===== src/rtl/vc_dest_arbiter.sv =====
`default_nettype none
// +--------------------------------------------------------------------------+
// | Module   : vc_dest_arbiter                                               |
// | Purpose  : Pops words from two virtual-channel FIFOs (VC0/VC1) and routes |
// |            each word to destination FIFO D0 or D1 by header bit DEST_BIT.|
// |            Pops stall while either destination is almost full.           |
// | Ports    : clk, reset (sync, active-high)                                |
// |            empty_vc0/1, data_vc0/1  - VC FIFO status and read data        |
// |            pause_d0/1               - destination almost-full flags       |
// |            pop_vc0/1                - VC read enables (combinational)     |
// |            push_d0/1, data_out      - destination writes (registered)     |
// |            idle                     - no work pending (registered)        |
// | Options  : VC_ARB_ROUND_ROBIN_EN - alternate VCs when both are non-empty |
// |            (default build: strict VC0 priority)                          |
// | Revision : 1.0 - initial release                                         |
// +--------------------------------------------------------------------------+
module vc_dest_arbiter #(
  parameter int DATA_WIDTH = 6,
  parameter int DEST_BIT   = 5
) (
  input  logic                  clk,
  input  logic                  reset,
  input  logic                  empty_vc0,
  input  logic                  empty_vc1,
  input  logic [DATA_WIDTH-1:0] data_vc0,
  input  logic [DATA_WIDTH-1:0] data_vc1,
  input  logic                  pause_d0,
  input  logic                  pause_d1,
  output logic                  pop_vc0,
  output logic                  pop_vc1,
  output logic                  push_d0,
  output logic                  push_d1,
  output logic [DATA_WIDTH-1:0] data_out,
  output logic                  idle
);

  // Pipeline state: pend_q/src_q remember the pop of the previous cycle,
  // whose data appears on data_vcX this cycle.
  logic                  pend_q;
  logic                  src_q;
  logic                  push_d0_q;
  logic                  push_d1_q;
  logic [DATA_WIDTH-1:0] data_out_q;
  logic                  idle_q;

  logic                  go_d;
  logic                  pop_any_d;
  logic [DATA_WIDTH-1:0] word_d;

  // Either destination pausing stalls both: the next word's destination is
  // unknown until it has been popped.
  assign go_d = ~reset & ~pause_d0 & ~pause_d1;

`ifdef VC_ARB_ROUND_ROBIN_EN
  logic last_src_q;
  logic sel_vc1_d;

  // With both VCs pending, take the one not served last; otherwise take
  // whichever is non-empty (sel is irrelevant when both are empty).
  always_comb begin
    sel_vc1_d = empty_vc0;
    if (~empty_vc0 & ~empty_vc1) begin
      sel_vc1_d = ~last_src_q;
    end
  end

  assign pop_vc0 = go_d & ~empty_vc0 & ~sel_vc1_d;
  assign pop_vc1 = go_d & ~empty_vc1 &  sel_vc1_d;

  always_ff @(posedge clk) begin
    if (reset) begin
      last_src_q <= 1'b0;
    end else if (pop_vc0 | pop_vc1) begin
      last_src_q <= pop_vc1;
    end
  end
`else
  assign pop_vc0 = go_d & ~empty_vc0;
  assign pop_vc1 = go_d &  empty_vc0 & ~empty_vc1;
`endif

  assign pop_any_d = pop_vc0 | pop_vc1;
  assign word_d    = src_q ? data_vc1 : data_vc0;

  // A word already popped is always pushed, regardless of pause: thresholds
  // upstream of this block leave room for it.
  always_ff @(posedge clk) begin
    if (reset) begin
      pend_q     <= 1'b0;
      src_q      <= 1'b0;
      push_d0_q  <= 1'b0;
      push_d1_q  <= 1'b0;
      data_out_q <= '0;
      idle_q     <= 1'b1;
    end else begin
      pend_q <= pop_any_d;
      src_q  <= pop_vc1;
      if (pend_q) begin
        data_out_q <= word_d;
        push_d0_q  <= ~word_d[DEST_BIT];
        push_d1_q  <=  word_d[DEST_BIT];
      end else begin
        push_d0_q  <= 1'b0;
        push_d1_q  <= 1'b0;
      end
      idle_q <= empty_vc0 & empty_vc1 & ~pend_q & ~pop_any_d;
    end
  end

  assign push_d0  = push_d0_q;
  assign push_d1  = push_d1_q;
  assign data_out = data_out_q;
  assign idle     = idle_q;

endmodule
`default_nettype wire


===== config.mk =====
export PLATFORM = asap7
export DESIGN_NAME = vc_dest_arbiter
export DESIGN_NICKNAME = d
export VERILOG_FILES = /design/src/rtl/vc_dest_arbiter.sv
export SDC_FILE = /design/constraint.sdc
export NUM_CORES = 1
export LEC_CHECK = 0
export BUFFER_PORTS_ARGS = -buffer_cell BUFx2_ASAP7_75t_R
export CORE_MARGIN = 1
export CORE_UTILIZATION = 33
export CORNER = WC
export CTS_CLUSTER_SIZE = 14
export DETAILED_ROUTE_END_ITERATION = 10
export PLACE_DENSITY_LB_ADDON = 0.2
export SETUP_SLACK_MARGIN = 40.0
export SLEW_MARGIN = 20
export SYNTH_ARGS = -nofsm -noshare
export SYNTH_HDL_FRONTEND = slang
export SYNTH_SLANG_ARGS = --single-unit

===== constraint.sdc =====
# times in ps, capacitances in fF
create_clock -name clk -period 580 [get_ports clk]
set_input_delay 29 -clock clk [delete_from_list [all_inputs] [get_ports clk]]
set_output_delay 29 -clock clk [all_outputs]
set_load 0.5 [all_outputs]

===== asap7_excerpts/config.mk =====
# Some lines of asap7/config.mk
# The design's config.mk overrides what is set with ?=.
export DONT_USE_CELLS          = *x1p*_ASAP7* *xp*_ASAP7*
export DONT_USE_CELLS          += SDF* ICG*
export IO_PLACER_H             ?= M4
export IO_PLACER_V             ?= M5
export PLACE_DENSITY ?= 0.60
export MIN_ROUTING_LAYER       ?= M2
export MIN_CLK_ROUTING_LAYER   ?= M4
export MAX_ROUTING_LAYER       ?= M7

===== asap7_excerpts/tech.lef =====
# Some lines of asap7/lef/asap7_tech_1x_201209.lef
LAYER M2
  TYPE ROUTING ;
  DIRECTION HORIZONTAL ;
  WIDTH 0.018 ;
  PITCH 0.045 0.036 ;
END M2
LAYER M3
  TYPE ROUTING ;
  DIRECTION VERTICAL ;
  PITCH 0.036 ;
  WIDTH 0.018 ;
END M3
LAYER M4
  TYPE ROUTING ;
  DIRECTION HORIZONTAL ;
  PITCH 0.048 ;
  WIDTH 0.024 ;
END M4
LAYER M5
  TYPE ROUTING ;
  DIRECTION VERTICAL ;
  PITCH 0.048 ;
  WIDTH 0.024 ;
END M5
LAYER M6
  TYPE ROUTING ;
  DIRECTION HORIZONTAL ;
  PITCH 0.064 ;
  WIDTH 0.032 ;
END M6
LAYER M7
  TYPE ROUTING ;
  DIRECTION VERTICAL ;
  PITCH 0.064 ;
  WIDTH 0.032 ;
  TYPE ROUTING ;
  DIRECTION VERTICAL ;
END M7
# Some lines of asap7/lef/asap7sc7p5t_28_R_1x_220121a.lef
SITE asap7sc7p5t
  CLASS CORE ;
  SIZE 0.054 BY 0.270 ;
END asap7sc7p5t

===== asap7_excerpts/setRC.tcl =====
# Some lines of asap7/setRC.tcl
# Resistance in kohm and capacitance in fF, per um of wire. Final timing uses extracted values instead.
set_layer_rc -layer M2 -resistance 4.62311E-02 -capacitance 1.84542E-01
set_layer_rc -layer M3 -resistance 3.63251E-02 -capacitance 1.53955E-01
set_layer_rc -layer M4 -resistance 2.03083E-02 -capacitance 1.89434E-01
set_layer_rc -layer M5 -resistance 1.93005E-02 -capacitance 1.71593E-01
set_layer_rc -layer M6 -resistance 1.18619E-02 -capacitance 1.76146E-01
set_layer_rc -layer M7 -resistance 1.25311E-02 -capacitance 1.47030E-01
set_wire_rc -signal -resistance 3.23151E-02 -capacitance 1.73323E-01
set_wire_rc -clock -resistance 5.13971E-02 -capacitance 1.44549E-01

===== asap7_excerpts/cells.lib =====
/* Excerpt of the cell library that the flow read, with its values unchanged. Cells: for some kinds
   of gate, the type with the most instances after synthesis of the first run. Some cells of the
   worst setup path after synthesis of the first run are included. Some of that path's arcs have
   their delay table, with only the index points near the path's slews and loads. Where several
   tables fit an arc's edges, the slowest sets its delay; tables that set no delay on this path are
   left out. All files have the units and conditions of the first. Other cells, attributes and
   tables are omitted. */
/* asap7/lib/NLDM/asap7sc7p5t_AO_RVT_SS_nldm_211120.lib.gz */
library (asap7sc7p5t_AO_RVT_SS_nldm_211120) {
  delay_model : table_lookup;
  capacitive_load_unit (1,ff);
  leakage_power_unit : "1pW";
  time_unit : "1ps";
  voltage_unit : "1V";
  nom_temperature : 100;
  nom_voltage : 0.63;
  operating_conditions (PVT_0P63V_100C) {
    process : 1;
    temperature : 100;
    voltage : 0.63;
  }
  lu_table_template (delay_template_7x7_x1) {
    variable_1 : input_net_transition;
    variable_2 : total_output_net_capacitance;
  }
  cell (AO21x2_ASAP7_75t_R) {
    area : 0.10206;
    pin (Y) {
      direction : output;
      function : "(A1 * A2) + (B)";
      max_capacitance : 92.16;
      timing () {
        related_pin : "B";
        timing_sense : positive_unate;
        timing_type : combinational;
        when : "(!A1 * A2)";
        cell_fall (delay_template_7x7_x1) {
          index_1 ("10, 20, 40");
          index_2 ("1.44, 2.88");
          values ( \
            "39.7375, 45.0613", \
            "42.0918, 47.4237", \
            "47.041, 52.3515" \
          );
        }
      }
    }
    pin (A1) {
      direction : input;
      capacitance : 0.514953;
    }
    pin (A2) {
      direction : input;
      capacitance : 0.529686;
    }
    pin (B) {
      direction : input;
      capacitance : 0.530288;
    }
  }
}
/* asap7/lib/NLDM/asap7sc7p5t_INVBUF_RVT_SS_nldm_220122.lib.gz */
library (asap7sc7p5t_INVBUF_RVT_SS_nldm_211120) {
  lu_table_template (delay_template_7x7_x1) {
    variable_1 : input_net_transition;
    variable_2 : total_output_net_capacitance;
  }
  cell (BUFx6f_ASAP7_75t_R) {
    area : 0.1458;
    pin (Y) {
      direction : output;
      function : "A";
      max_capacitance : 184.32;
      timing () {
        related_pin : "A";
        timing_sense : positive_unate;
        timing_type : combinational;
        cell_fall (delay_template_7x7_x1) {
          index_1 ("10, 20, 40");
          index_2 ("2.88, 5.76, 11.52");
          values ( \
            "25.3251, 28.6431, 34.2268", \
            "28.8082, 32.1925, 37.8381", \
            "35.6888, 39.0962, 44.7122" \
          );
        }
      }
    }
    pin (A) {
      direction : input;
      capacitance : 1.11924;
    }
  }
  cell (INVx1_ASAP7_75t_R) {
    area : 0.04374;
    leakage_power () {
      value : 707.158;
    }
    pin (Y) {
      direction : output;
      function : "!A";
      max_capacitance : 46.08;
    }
    pin (A) {
      direction : input;
      capacitance : 0.578766;
    }
  }
}
/* asap7/lib/NLDM/asap7sc7p5t_OA_RVT_SS_nldm_211120.lib.gz */
library (asap7sc7p5t_OA_RVT_SS_nldm_211120) {
  lu_table_template (delay_template_7x7_x1) {
    variable_1 : input_net_transition;
    variable_2 : total_output_net_capacitance;
  }
  cell (OA211x2_ASAP7_75t_R) {
    area : 0.11664;
    leakage_power () {
      value : 2244.72;
    }
    pin (Y) {
      direction : output;
      function : "(A1 * B * C) + (A2 * B * C)";
      max_capacitance : 92.16;
      timing () {
        related_pin : "A2";
        timing_sense : positive_unate;
        timing_type : combinational;
        cell_fall (delay_template_7x7_x1) {
          index_1 ("20, 40, 80");
          index_2 ("1.44, 2.88");
          values ( \
            "52.4528, 58.554", \
            "58.2497, 64.3504", \
            "70.5449, 76.6304" \
          );
        }
      }
    }
    pin (A1) {
      direction : input;
      capacitance : 0.452518;
    }
    pin (A2) {
      direction : input;
      capacitance : 0.481403;
    }
    pin (B) {
      direction : input;
      capacitance : 0.364942;
    }
    pin (C) {
      direction : input;
      capacitance : 0.375156;
    }
  }
}
/* asap7/lib/NLDM/asap7sc7p5t_SEQ_RVT_SS_nldm_220123.lib */
library (asap7sc7p5t_SEQ_RVT_SS_nldm_220123) {
  lu_table_template (delay_template_7x7) {
    variable_1 : input_net_transition;
    variable_2 : total_output_net_capacitance;
  }
  cell (DFFHQNx1_ASAP7_75t_R) {
    area : 0.2916;
    leakage_power () {
      value : 3148.24;
    }
    pin (QN) {
      direction : output;
      function : "IQN";
      max_capacitance : 46.08;
      timing () {
        related_pin : "CLK";
        timing_sense : non_unate;
        timing_type : rising_edge;
        cell_fall (delay_template_7x7) {
          index_1 ("5, 10, 20");
          index_2 ("2.88, 5.76, 11.52");
          values ( \
            "90.3294, 109.369, 140.568", \
            "92.1511, 111.196, 142.39", \
            "95.7604, 114.813, 145.952" \
          );
        }
      }
    }
    pin (CLK) {
      direction : input;
      capacitance : 0.446638;
    }
    pin (D) {
      direction : input;
      capacitance : 0.524726;
    }
    ff (IQN,IQNN) {
      clocked_on : "CLK";
      next_state : "!D";
    }
  }
}
/* asap7/lib/NLDM/asap7sc7p5t_SIMPLE_RVT_SS_nldm_211120.lib.gz */
library (asap7sc7p5t_SIMPLE_RVT_SS_nldm_211120) {
  lu_table_template (delay_template_7x7_x1) {
    variable_1 : input_net_transition;
    variable_2 : total_output_net_capacitance;
  }
  cell (AND2x2_ASAP7_75t_R) {
    area : 0.08748;
    leakage_power () {
      value : 2258.46;
    }
    pin (Y) {
      direction : output;
      function : "(A * B)";
      max_capacitance : 92.16;
      timing () {
        related_pin : "A";
        timing_sense : positive_unate;
        timing_type : combinational;
        cell_fall (delay_template_7x7_x1) {
          index_1 ("20, 40, 80");
          index_2 ("1.44, 2.88, 5.76");
          values ( \
            "34.9035, 39.6551, 47.6741", \
            "42.3114, 47.0452, 55.0957", \
            "54.4402, 59.4088, 67.629" \
          );
        }
      }
    }
    pin (A) {
      direction : input;
      capacitance : 0.447496;
    }
    pin (B) {
      direction : input;
      capacitance : 0.490388;
    }
  }
}

# Cells and area after synthesis of the first run, for the excerpt's cell types
[synth_cell_usage]
columns = ["cell_type", "n", "area_um2"]
rows = [
  ["INVx1", 13, 0.569],
  ["DFFHQNx1", 11, 3.208],
  ["OA211x2", 6, 0.700],
  ["AND2x2", 6, 0.525],
  ["BUFx6f", 3, 0.437],
  ["AO21x2", 1, 0.102],
  ["other types (10)", 26, 2.274],
  ["all cells", 66, 7.815],
]

# Cell delays on the worst setup path before layout of the first run
# Ideal clock, no wire load.
[synth_launch]
path_type = "flip-flop to flip-flop"
launch_clock_arrival_ps = 0.0
[synth_path_arcs]
columns = ["cell_type", "pins", "edges", "input_transition_ps", "fanout", "load_cap_fF", "cell_delay_ps"]
rows = [
  ["DFFHQNx1", "CLK->QN", "rise->fall", 0.0, 7, 3.78, 94.5],
  ["AND2x2", "A->Y", "fall->fall", 63.3, 1, 0.53, 46.3],
  ["AO21x2", "B->Y", "fall->fall", 12.9, 3, 2.13, 43.0],
  ["OA211x2", "A2->Y", "fall->fall", 21.5, 1, 1.12, 51.5],
  ["BUFx6f", "A->Y", "fall->fall", 22.9, 1, 0.52, 27.0],
]
[synth_capture]
t_arrival_ps = 262.3
required_ps = 572.1
setup_slack_ps = 309.8

==> summary.md, run 1 <==
| Metric | Value |
|---|---|
| Status | finished clean |
| PD cells | 3410 nW/um^2 |
| Grt M4 use | 3.34% |
| Seq cells post-synth | 11 |
| DR WL M3 | 50 um |
| Crit start category | flip-flop |
| Top-count cell post-synth | INVx1 |
| Number of CTS-inserted buffers | 3 |
| Worst path slowest cell | DFFHQNx1 |
| Clk root buf | BUFx2 |
| Nets | 112 |
| Clk sinks | 11 |
| Main combinational cell family by area after synthesis | simple AND/OR/NAND/NOR gates |
| Leak Pwr | 0.127 uW |
| Storage cell area | 3.21 sq um |
| Worst Path Buf+Inv | 0 |
| Synth area leader | DFFHQNx1 |
| Multi-input logic area | 3.18 sq um |
| DP Worst Slack | 308 ps |
| Maximum number of pins on one net before global-route repair | 16 |
| Busiest grt layer | M2 |
| # IOs | 29 |
| Worst-path clk slew | 30 ps |
| Crit path largest cell delay | 159 ps |
| Post-synth ARST share | 0% |
| Die area | 47.1 sq um |
| Fmax | 3.74 GHz |
| Rel. slew slack | 41.2% |
| Worst Path Arrival | 311 ps |
| Ranking of synthesized cells by area | DFFHQNx1 (41%), OA211x2 (9.0%), INVx1 (7.3%), AND2x2 (6.7%), NAND2x1 (6.7%) |
| DRC errors left | 0 |
| Endpoint class of the critical path | flip-flop |
| Vias in the first global route | 598 |
| Actual slew at the worst max-slew pin | 188 ps |
| Fin crit share | 46.0% |
| Worst min path class | input port to flip-flop |
| M4 WL | 15 um |
| PnR worst setup slack | 313 ps |
| XOR/XNOR share of the synthesized area | 0% |
| Syn Area/Cell | 0.118 sq um |
| Rows | 17 |
| Die width | 6.87 um |
| GRT overflow | 0 |
| Syn Nets | 84 |
| RSZ-0062 raised after global routing | false |
| Sequential area share after synthesis | 41.0% |
| GRT Util Overall | 3.78% |
| Final Util | 47.9% |
| Placeable Area | 22.1 sq um |
| Prevailing post-synth register cell | DFFHQNx1 |
| Port bufs | 28 |
| H-tree depth | 1 |
| Post-CTS resize count | 0 |
| Synth cell types | 16 |
| Total routed wirelength | 129 um |
| Tmin final | 267 ps |
| Area of the mapped netlist | 7.82 sq um |
| Synth warn | 1 |
| Synthesized-area fraction occupied by adder cells | 0% |
| First-pass GRT wire length | 229 um |
| CTS tree | built |
| Worst-path cell chain | AND3x1, OR2x2 |
| Number of vias per cell | 4.49 |
| Total power | 36.0 uW |
| Post-DP HPWL | 112 um |
| CTS max path bufs | 2 |
| Global routing M3 resource utilization | 6.22% |
| WL/cell | 1.02 um |
| RePlAce Congestion | 0.479 |
| VDD IR max | 1.75 mV |
| Share of the synthesized area in the top cell type | 41.0% |
| Crit path max-delay family | flip-flops |
| Worst-Skew Late Latency | 58 ps |
| Max_cap viols | 0 |
| Post-synthesis compound-gate area fraction | 17.4% |
| Placement Cell Area | 10.0 sq um |
| Gate count of the mapped netlist | 66 |
| Setup TNS Final | 0 ps |
| Clk_skew | 4.15 ps |
| Initial DRT Pass Iterations | 2 |
| Antenna viol nets, final | 0 |
| 1st-iter DRT viols | 3 |
| Fin area | 10.6 sq um |
| Area growth syn-to-layout | 35.1% |
| Initial Util | 35.4% |
| Final hold vios | 0 |
| Crit Path Category | flip-flop to flip-flop |
| Vias | 570 |
| Antenna Cells | 0 |
| Final Max Slew Viols | 0 |
| Synth cell count leaders | INVx1 (13), DFFHQNx1 (11), AND2x2 (6), NAND2x1 (6), OA211x2 (6) |
| Die span in y | 6.87 um |
| Fillers | 139 |
| M2 Use GR | 7.19% |
| WP data required | 624 ps |
| Share of post-route cells with drive strength above 1 | 53.8% |
| Max Fanout on Critical Path | 15 |
| Final setup violation count | 0 |
| Post-synthesis simple-gate area fraction | 23.3% |
| DRT M2 WL | 52 um |
layer usage:
metal	part of all wire [%]	vias to the layer above
M6	0	0
M5	8.5	0
M7	0	-
M3	39	37
M2	40	263
M4	12	16
M1	-	254
cell families after synthesis:
logic type             count (synthesis)
and+or+nand+nor                       20
AOI/OAI and AO/OA                     13
buffers and inverters                 22
DFF                                   11
metrics by stage:
step	hold slack (ps)	instances
2_1_floorplan	23.5	66
6_report	4.06	127
3_3_place_gp	53.5	120
3_5_place_dp	53.5	120
5_1_grt	0.420	127
4_1_cts	2.69	127
worst reg2reg max path, stage by stage, from the launching register on:
cell	delay [ps]
DFFHQNx1	159
AND3x1	66
OR2x2	28
placed cells by master, fill, tap and decap left out:
cell      Yosys  routed
INVx1        13      13
AND3x1        4       4
AND2x2        6       6
OR3x1         1       1
INVx2         1       1
NOR2x1        1       1
NAND2x1       6       6
OA211x2       6       6
AO21x2        1       1
OR2x2         1       1
AO21x1        5       5
DFFHQNx1     11      11
BUFx2         5      35
AOI21x1       1       1
NOR3x1        1       1
what timing repair did:
action	in CTS	in global routing
endpoints found under the setup margin	0	0
endpoints found under the hold margin	2	0
setup buffers	0	0
hold buffers	3	0
sequential cells by signal, indices dropped and copies added (netlist names):
signal / cells
pend_q: 1
data_out: 6
push_d0: 1
idle: 1
src_q: 1
push_d1: 1
area by class of cell:
type,instances,share of cell area (%)
Clock buffer,4,2.76
Tap cell,34,9.39
Sequential cell,11,30.4
Timing Repair Buffer,31,21.4
Inverter,14,5.94
Multi-Input combinational cell,33,30.1
where the power goes:
group / internal, uW / switching [uW]
Sequential: 18.5 / 0.662
Combinational: 3.86 / 1.99
Clock: 5.42 / 5.39
Total: 27.8 / 8.05
final timing paths:
kind / startpoint / end / slack [ps] / cells past startpoint
max: pend_q / idle / 313 / 2
min: empty_vc0 / src_q / 4 / 2
max reg2reg: pend_q / idle / 313 / 2
min reg2reg: data_out[5] / data_out[5] / 121 / 2
(Power assumes the default switching activity.)
==> inputs of run 2 (changes only) <==
Clock period 580 ps to 230 ps, I/O delays scaled along.
==> run 2 against run 1 <==
Against the previous run: the run now ends with negative setup slack unresolved; largest power group unchanged; clock power grew to 2.7 times the previous value; fmax is 5.3% higher; wire length is 13% higher; die area stayed put; sequential power is 150% higher; via count is 8.2% higher; core utilization is 5.0 points higher; critical path type unchanged; register-to-register slack worse by 340 ps; total power grew to 2.6 times the previous value; sequential share of layout area is 2.9 points lower; hold slack worse by 3.2 ps.
==> summary.md, run 2 (same netlist as run 1, synthesis figures left out) <==
| Metric | Value |
|---|---|
| Initial Util | 35.4% (unchanged) |
| Rows | 17 (unchanged) |
| Number of vias per cell | 4.44 (-1.1%) |
| Worst min path class | input port to flip-flop |
| First-pass GRT wire length | 266 um (+16%) |
| Tmin final | 254 ps (-13.5 ps) |
| DP Worst Slack | -20.1 ps (-328 ps) |
| PnR worst setup slack | -23.5 ps (-336 ps) |
| Actual slew at the worst max-slew pin | 81.2 ps (-107 ps) |
| Max Fanout on Critical Path | 7 (-8) |
| Worst path slowest cell | DFFHQNx1 |
| PD cells | 8150 nW/um^2 (+140%) |
| GRT Util Overall | 4.34% (+0.55 points) |
| Area growth syn-to-layout | 49.3% |
| Hold Path Origin | data_vc1[5] |
| Antenna Cells | 0 (unchanged) |
| Endpoint class of the critical path | flip-flop |
| Total power | 95.1 uW (+160%) |
| Leak Pwr | 0.154 uW (+22%) |
| Crit path largest cell delay | 110 ps (-49 ps) |
| Maximum number of pins on one net before global-route repair | 15 (-1) |
| Die width | 6.87 um (unchanged) |
| Initial DRT Pass Iterations | 2 (unchanged) |
| WL/cell | 1.05 um (+3.4%) |
| Placement Cell Area | 10.3 sq um (+2.2%) |
| Final hold vios | 0 (unchanged) |
| WP data required | 285 ps (-339 ps) |
| Worst Reg-to-Reg Cells | 3 (+1) |
| Worst Path Buf+Inv | 0 (unchanged) |
| Vias in the first global route | 653 (+9.2%) |
| Clk sinks | 11 (unchanged) |
| Hold path depth | 3 (+1) |
| Worst Setup SP | src_q |
| Number of CTS-inserted buffers | 3 (unchanged) |
| GRT overflow | 0 (unchanged) |
| Total routed wirelength | 146 um (+13%) |
| Crit start category | flip-flop |
| Clk root buf | BUFx2 |
| Crit path max-delay family | flip-flops |
| Storage cell area | 3.21 sq um (unchanged) |
| Die span in y | 6.87 um (unchanged) |
| Share of post-route cells with drive strength above 1 | 59.0% (+5.3 points) |
| Clk_skew | 3.91 ps (-0.246 ps) |
| Fmax | 3.94 GHz (+5.3%) |
| H-tree depth | 1 (unchanged) |
| Post-DP HPWL | 114 um (+2.1%) |
| Final Max Slew Viols | 0 (unchanged) |
| Most frequent cells in the layout | BUFx2 (35), INVx1 (13), DFFHQNx1 (11), BUFx3 (11) |
| Reg2reg start | src_q |
| Flop-to-flop setup slack | -24 ps (-336 ps) |
| Violated checks | negative setup slack |
| Final setup violation count | 8 (+8) |
| VDD IR max | 2.53 mV (+44%) |
| Status | complete, but fails checks |
| Vias | 617 (+8.2%) |
| Setup TNS Final | -100 ps (-100 ps) |
| 1st-iter DRT viols | 7 (+4) |
| Placeable Area | 22.1 sq um (unchanged) |
| CTS tree | built |
| Max_cap viols | 0 (unchanged) |
| Commonest non-fill, non-tap cell in the layout | BUFx2 |
| # IOs | 29 (unchanged) |
| Die area | 47.1 sq um (unchanged) |
| Crit Path Category | flip-flop to flip-flop |
| Port bufs | 28 (unchanged) |
| Nets | 124 (+11%) |
| Worst Path Arrival | 308 ps (-3 ps) |
| Multi-input logic area | 3.18 sq um (unchanged) |
| Fillers | 155 (+12%) |
| Rel. slew slack | 74.6% (+33 points) |
| Placed cell count | 122 (+1.7%) |
| RePlAce Congestion | 0.509 (+6.4%) |
| Antenna viol nets, final | 0 (unchanged) |
| Fin area | 11.7 sq um (+10%) |
| DRC errors left | 0 (unchanged) |
| Fin cells | 139 (+9.4%) |
| Worst-Skew Late Latency | 59 ps (about the same) |
| WP depth | 3 (+1) |
| Max FFs per register | 6 (unchanged) |
| Worst-path clk slew | 34 ps (+3 ps) |
| Fin crit share | 110% (+64 points) |
| RSZ-0062 raised after global routing | true |
| Worst-path cell chain | AND2x2, AO21x2, OA211x2 |
| CTS max path bufs | 2 (unchanged) |
[run 2: worst paths after layout]
check	to
max	data_out[5]
min	push_d0
max reg2reg	data_out[5]
min reg2reg	push_d0
[run 2: repair_timing]
item | 4_1_cts | 5_1_grt
endpoints found under the setup margin | 17 | 18
setup buffers | 6 | 1
endpoints found under the hold margin | 4 | 0
resized for setup | 9 | 2
gates cloned | 0 | 0
hold buffers | 6 | 0
pin swaps | 0 | 3
[run 2: routing by layer]
metal  part of all wire, %  routed length (um)  up-vias  global-route usage, %
M1                       -                   -      278                      -
M2                      38                  55      284                   8.01
M5                     8.9                  13        0                   2.98
M3                      42                  62       36                   7.73
M4                     9.6                  14       19                   2.83
M6                       0                   0        0                      0
M7                       0                   0        -                      0
[run 2: where the power goes]
part	switching [uW]	internal [uW]	total [uW]	leakage, uW
clock	15.0	13.7	28.7	0.00377
combinational	6.47	12.2	18.8	0.121
sequential	0.868	46.6	47.5	0.0293
total	22.4	72.5	95.1	0.154
[run 2: stage by stage]
| step | hold slack (ps) | utilization, % |
|---|---|---|
| 3_5_place_dp | 34.8 | 46.5 |
| 2_1_floorplan | 5.97 | - |
| 4_1_cts | 0.543 | 52.4 |
| 3_3_place_gp | 34.5 | 46.5 |
| 5_1_grt | 0.179 | 52.9 |
| 6_report | 0.856 | 52.9 |
[run 2: worst min-delay path, stage by stage]
cell and delay [ps]:
BUFx2 19, AO21x2 32, NOR3x1 19
[run 2: area by class of cell]
cell class / count / area share (%)
Timing Repair Buffer: 43 / 28.9
Clock buffer: 4 / 2.50
Tap cell: 34 / 8.50
Multi-Input combinational cell: 33 / 27.3
Sequential cell: 11 / 27.5
Inverter: 14 / 5.38
==> inputs of run 3 (changes only) <==
Settings changed: BUFFER_PORTS_ARGS -buffer_cell BUFx2_ASAP7_75t_R to not set, DONT_BUFFER_PORTS set to 1.
==> run 3 against run 2 <==
Against the previous run: the run ends with negative hold slack, negative setup slack unresolved; largest cell class is now registers; worst setup slack worse by 1.7 ps; first-iteration DRC count up 29%; non-clock buffer count down 30; via count down 17%; wire length down 8.2%; core utilization down 11 points.
==> summary.md, run 3 (same netlist as run 1, synthesis figures left out) <==
| Metric | Value |
|---|---|
| Crit path largest cell delay | 110 ps (about the same) |
| Max_cap viols | 0 (unchanged) |
| Fin crit share | 111% (+0.76 points) |
| Number of vias per cell | 4.72 (+6.4%) |
| Antenna Cells | 0 (unchanged) |
| Number of CTS-inserted buffers | 3 (unchanged) |
| Final setup violation count | 8 (unchanged) |
| Crit path max-delay family | flip-flops |
| Worst min path class | input port to flip-flop |
| Rows | 17 (unchanged) |
| Most frequent cells in the layout | BUFx2 (16), INVx1 (13), DFFHQNx1 (11) |
| Max FFs per register | 6 (unchanged) |
| Worst Path Buf+Inv | 0 (unchanged) |
| Endpoint class of the critical path | flip-flop |
| Rel. slew slack | 74.3% (-0.33 points) |
| Die area | 47.1 sq um (unchanged) |
| Gate power share | 13.5% (-6.3 points) |
| Total power | 87.4 uW (-8.0%) |
| Setup TNS Final | -105 ps (-5.21 ps) |
| RSZ-0062 raised after global routing | true |
| Vias | 515 (-17%) |
| Worst-Skew Late Latency | 58 ps (about the same) |
| Area growth syn-to-layout | 19.2% |
| Worst-path clk slew | 32 ps (-2 ps) |
| Clock network fraction of design power | 32.0% (+1.8 points) |
| Share of post-route cells with drive strength above 1 | 42.7% (-16 points) |
| CTS max path bufs | 2 (unchanged) |
| Actual slew at the worst max-slew pin | 82.2 ps (+1.05 ps) |
| 1st-iter DRT viols | 9 (+2) |
| Post-CTS resize count | 0 (-9) |
| Fillers | 123 (-21%) |
| Fin area | 9.32 sq um (-20%) |
| Port bufs | 0 (-100%) |
| CTS tree | built |
| Final Max Slew Viols | 0 (unchanged) |
| PnR worst setup slack | -25.3 ps (-1.75 ps) |
| Sw Ratio | 22.7% (-0.80 points) |
| Initial DRT Pass Iterations | 2 (unchanged) |
| WP data required | 284 ps (about the same) |
| Antenna viol nets, final | 0 (unchanged) |
| WHS | -56.9 ps (-57.8 ps) |
| Total routed wirelength | 134 um (-8.2%) |
| Placeable Area | 22.1 sq um (unchanged) |
| Clk_skew | 3.88 ps (-0.0238 ps) |
| Status | complete, but fails checks |
| Tmin final | 255 ps (+1.75 ps) |
| Flop pwr share | 54.6% (+4.6 points) |
| Crit start category | flip-flop |
| Leak Pwr | 0.105 uW (-32%) |
| Post-DP HPWL | 108 um (-5.5%) |
| Commonest non-fill, non-tap cell in the layout | BUFx2 |
| Clk root buf | BUFx2 |
| Crit Path Category | flip-flop to flip-flop |
| Initial Util | 35.4% (unchanged) |
| Die width | 6.87 um (unchanged) |
| H-tree depth | 1 (unchanged) |
| Die span in y | 6.87 um (unchanged) |
| Switching power | 19.9 uW (-11%) |
| Placement Cell Area | 8.15 sq um (-21%) |
| First-pass GRT wire length | 224 um (-16%) |
| Internal | 67.5 uW (-7.0%) |
| DRC errors left | 0 (unchanged) |
| GRT overflow | 0 (unchanged) |
| GRT Util Overall | 3.77% (-0.57 points) |
| PD cells | 9390 nW/um^2 (+15%) |
| WL/cell | 1.23 um (+17%) |
| VDD IR max | 2.50 mV (-0.98%) |
| RePlAce Congestion | 0.527 (+3.6%) |
| Vias in the first global route | 525 (-20%) |
| Worst-path cell chain | AND2x2, AO21x2, OA211x2 |
| Nets | 94 (-24%) |
| Max Fanout on Critical Path | 7 (unchanged) |
| Violated checks | negative hold slack, negative setup slack |
| # IOs | 29 (unchanged) |
| Final hold vios | 3 (+3) |
| Maximum number of pins on one net before global-route repair | 16 (+1) |
| Clk sinks | 11 (unchanged) |
| Worst Path Arrival | 309 ps (about the same) |
| Worst path slowest cell | DFFHQNx1 |
| Fmax | 3.92 GHz (-0.68%) |
## run 3: final timing paths
kind | slack (ps) | end | from | depth (start not counted)
worst min register to register | 120 | data_out[5] | data_out[5] | 2
worst max-delay path | -25 | data_out[5] | src_q | 3
worst max register to register | -25 | data_out[5] | src_q | 3
worst min-delay path | -57 | push_d0 | reset | 1
## run 3: timing repair
| action | in CTS | in global routing |
|---|---|---|
| endpoints found under the hold margin | 5 | 8 |
| pin swaps | 0 | 3 |
| setup buffers | 0 | 1 |
| endpoints found under the setup margin | 9 | 12 |
| hold buffers | 6 | 5 |
## run 3: power by group through the flow
| stage | Combinational [uW] | Clock [uW] | Sequential (uW) |
|---|---|---|---|
| 3_5_place_dp | 9.24 | 0 | 49.4 |
| 4_1_cts | 10.6 | 28.8 | 47.7 |
| 3_3_place_gp | 9.23 | 0 | 49.3 |
| 2_1_floorplan | 10.7 | 0 | 49.3 |
| 6_report | 11.8 | 27.9 | 47.7 |
| 5_1_grt | 12.4 | 31.1 | 47.7 |
## run 3: worst reg2reg max path, stage by stage (launching register included)
cell	delay, ps
DFFHQNx1	110
AND2x2	47
AO21x2	44
OA211x2	49
## run 3: layout make-up
type	instances	area [sq um]	share of cell area, %
repair buffers	13	1.02	11.0
clock buffers	4	0.292	3.13
well taps	34	0.991	10.6
multi-input cells	33	3.18	34.1
inverters	14	0.627	6.73
flip-flops and latches	11	3.21	34.4
## run 3: per-layer routing
metal | track usage (%) | wire [um] | vias up
M1 | - | - | 218
M2 | 6.25 | 52 | 242
M3 | 5.89 | 51 | 36
M4 | 2.92 | 16 | 19
M5 | 4.03 | 14 | 0
M6 | 0 | 0 | 0
M7 | 0 | 0 | -
## run 3: metrics by stage
step | hold WS [ps] | util, % | std cells | setup slack, ps
4_1_cts | -57.9 | 40.3 | 103 | -25.5
3_5_place_dp | 6.82 | 36.9 | 93 | -21.5
6_report | -56.9 | 42.2 | 109 | -25.3
5_1_grt | -62.3 | 42.2 | 109 | -32.7
3_3_place_gp | 6.78 | 36.9 | 93 | -17.4
2_1_floorplan | 5.97 | - | 66 | -37.8
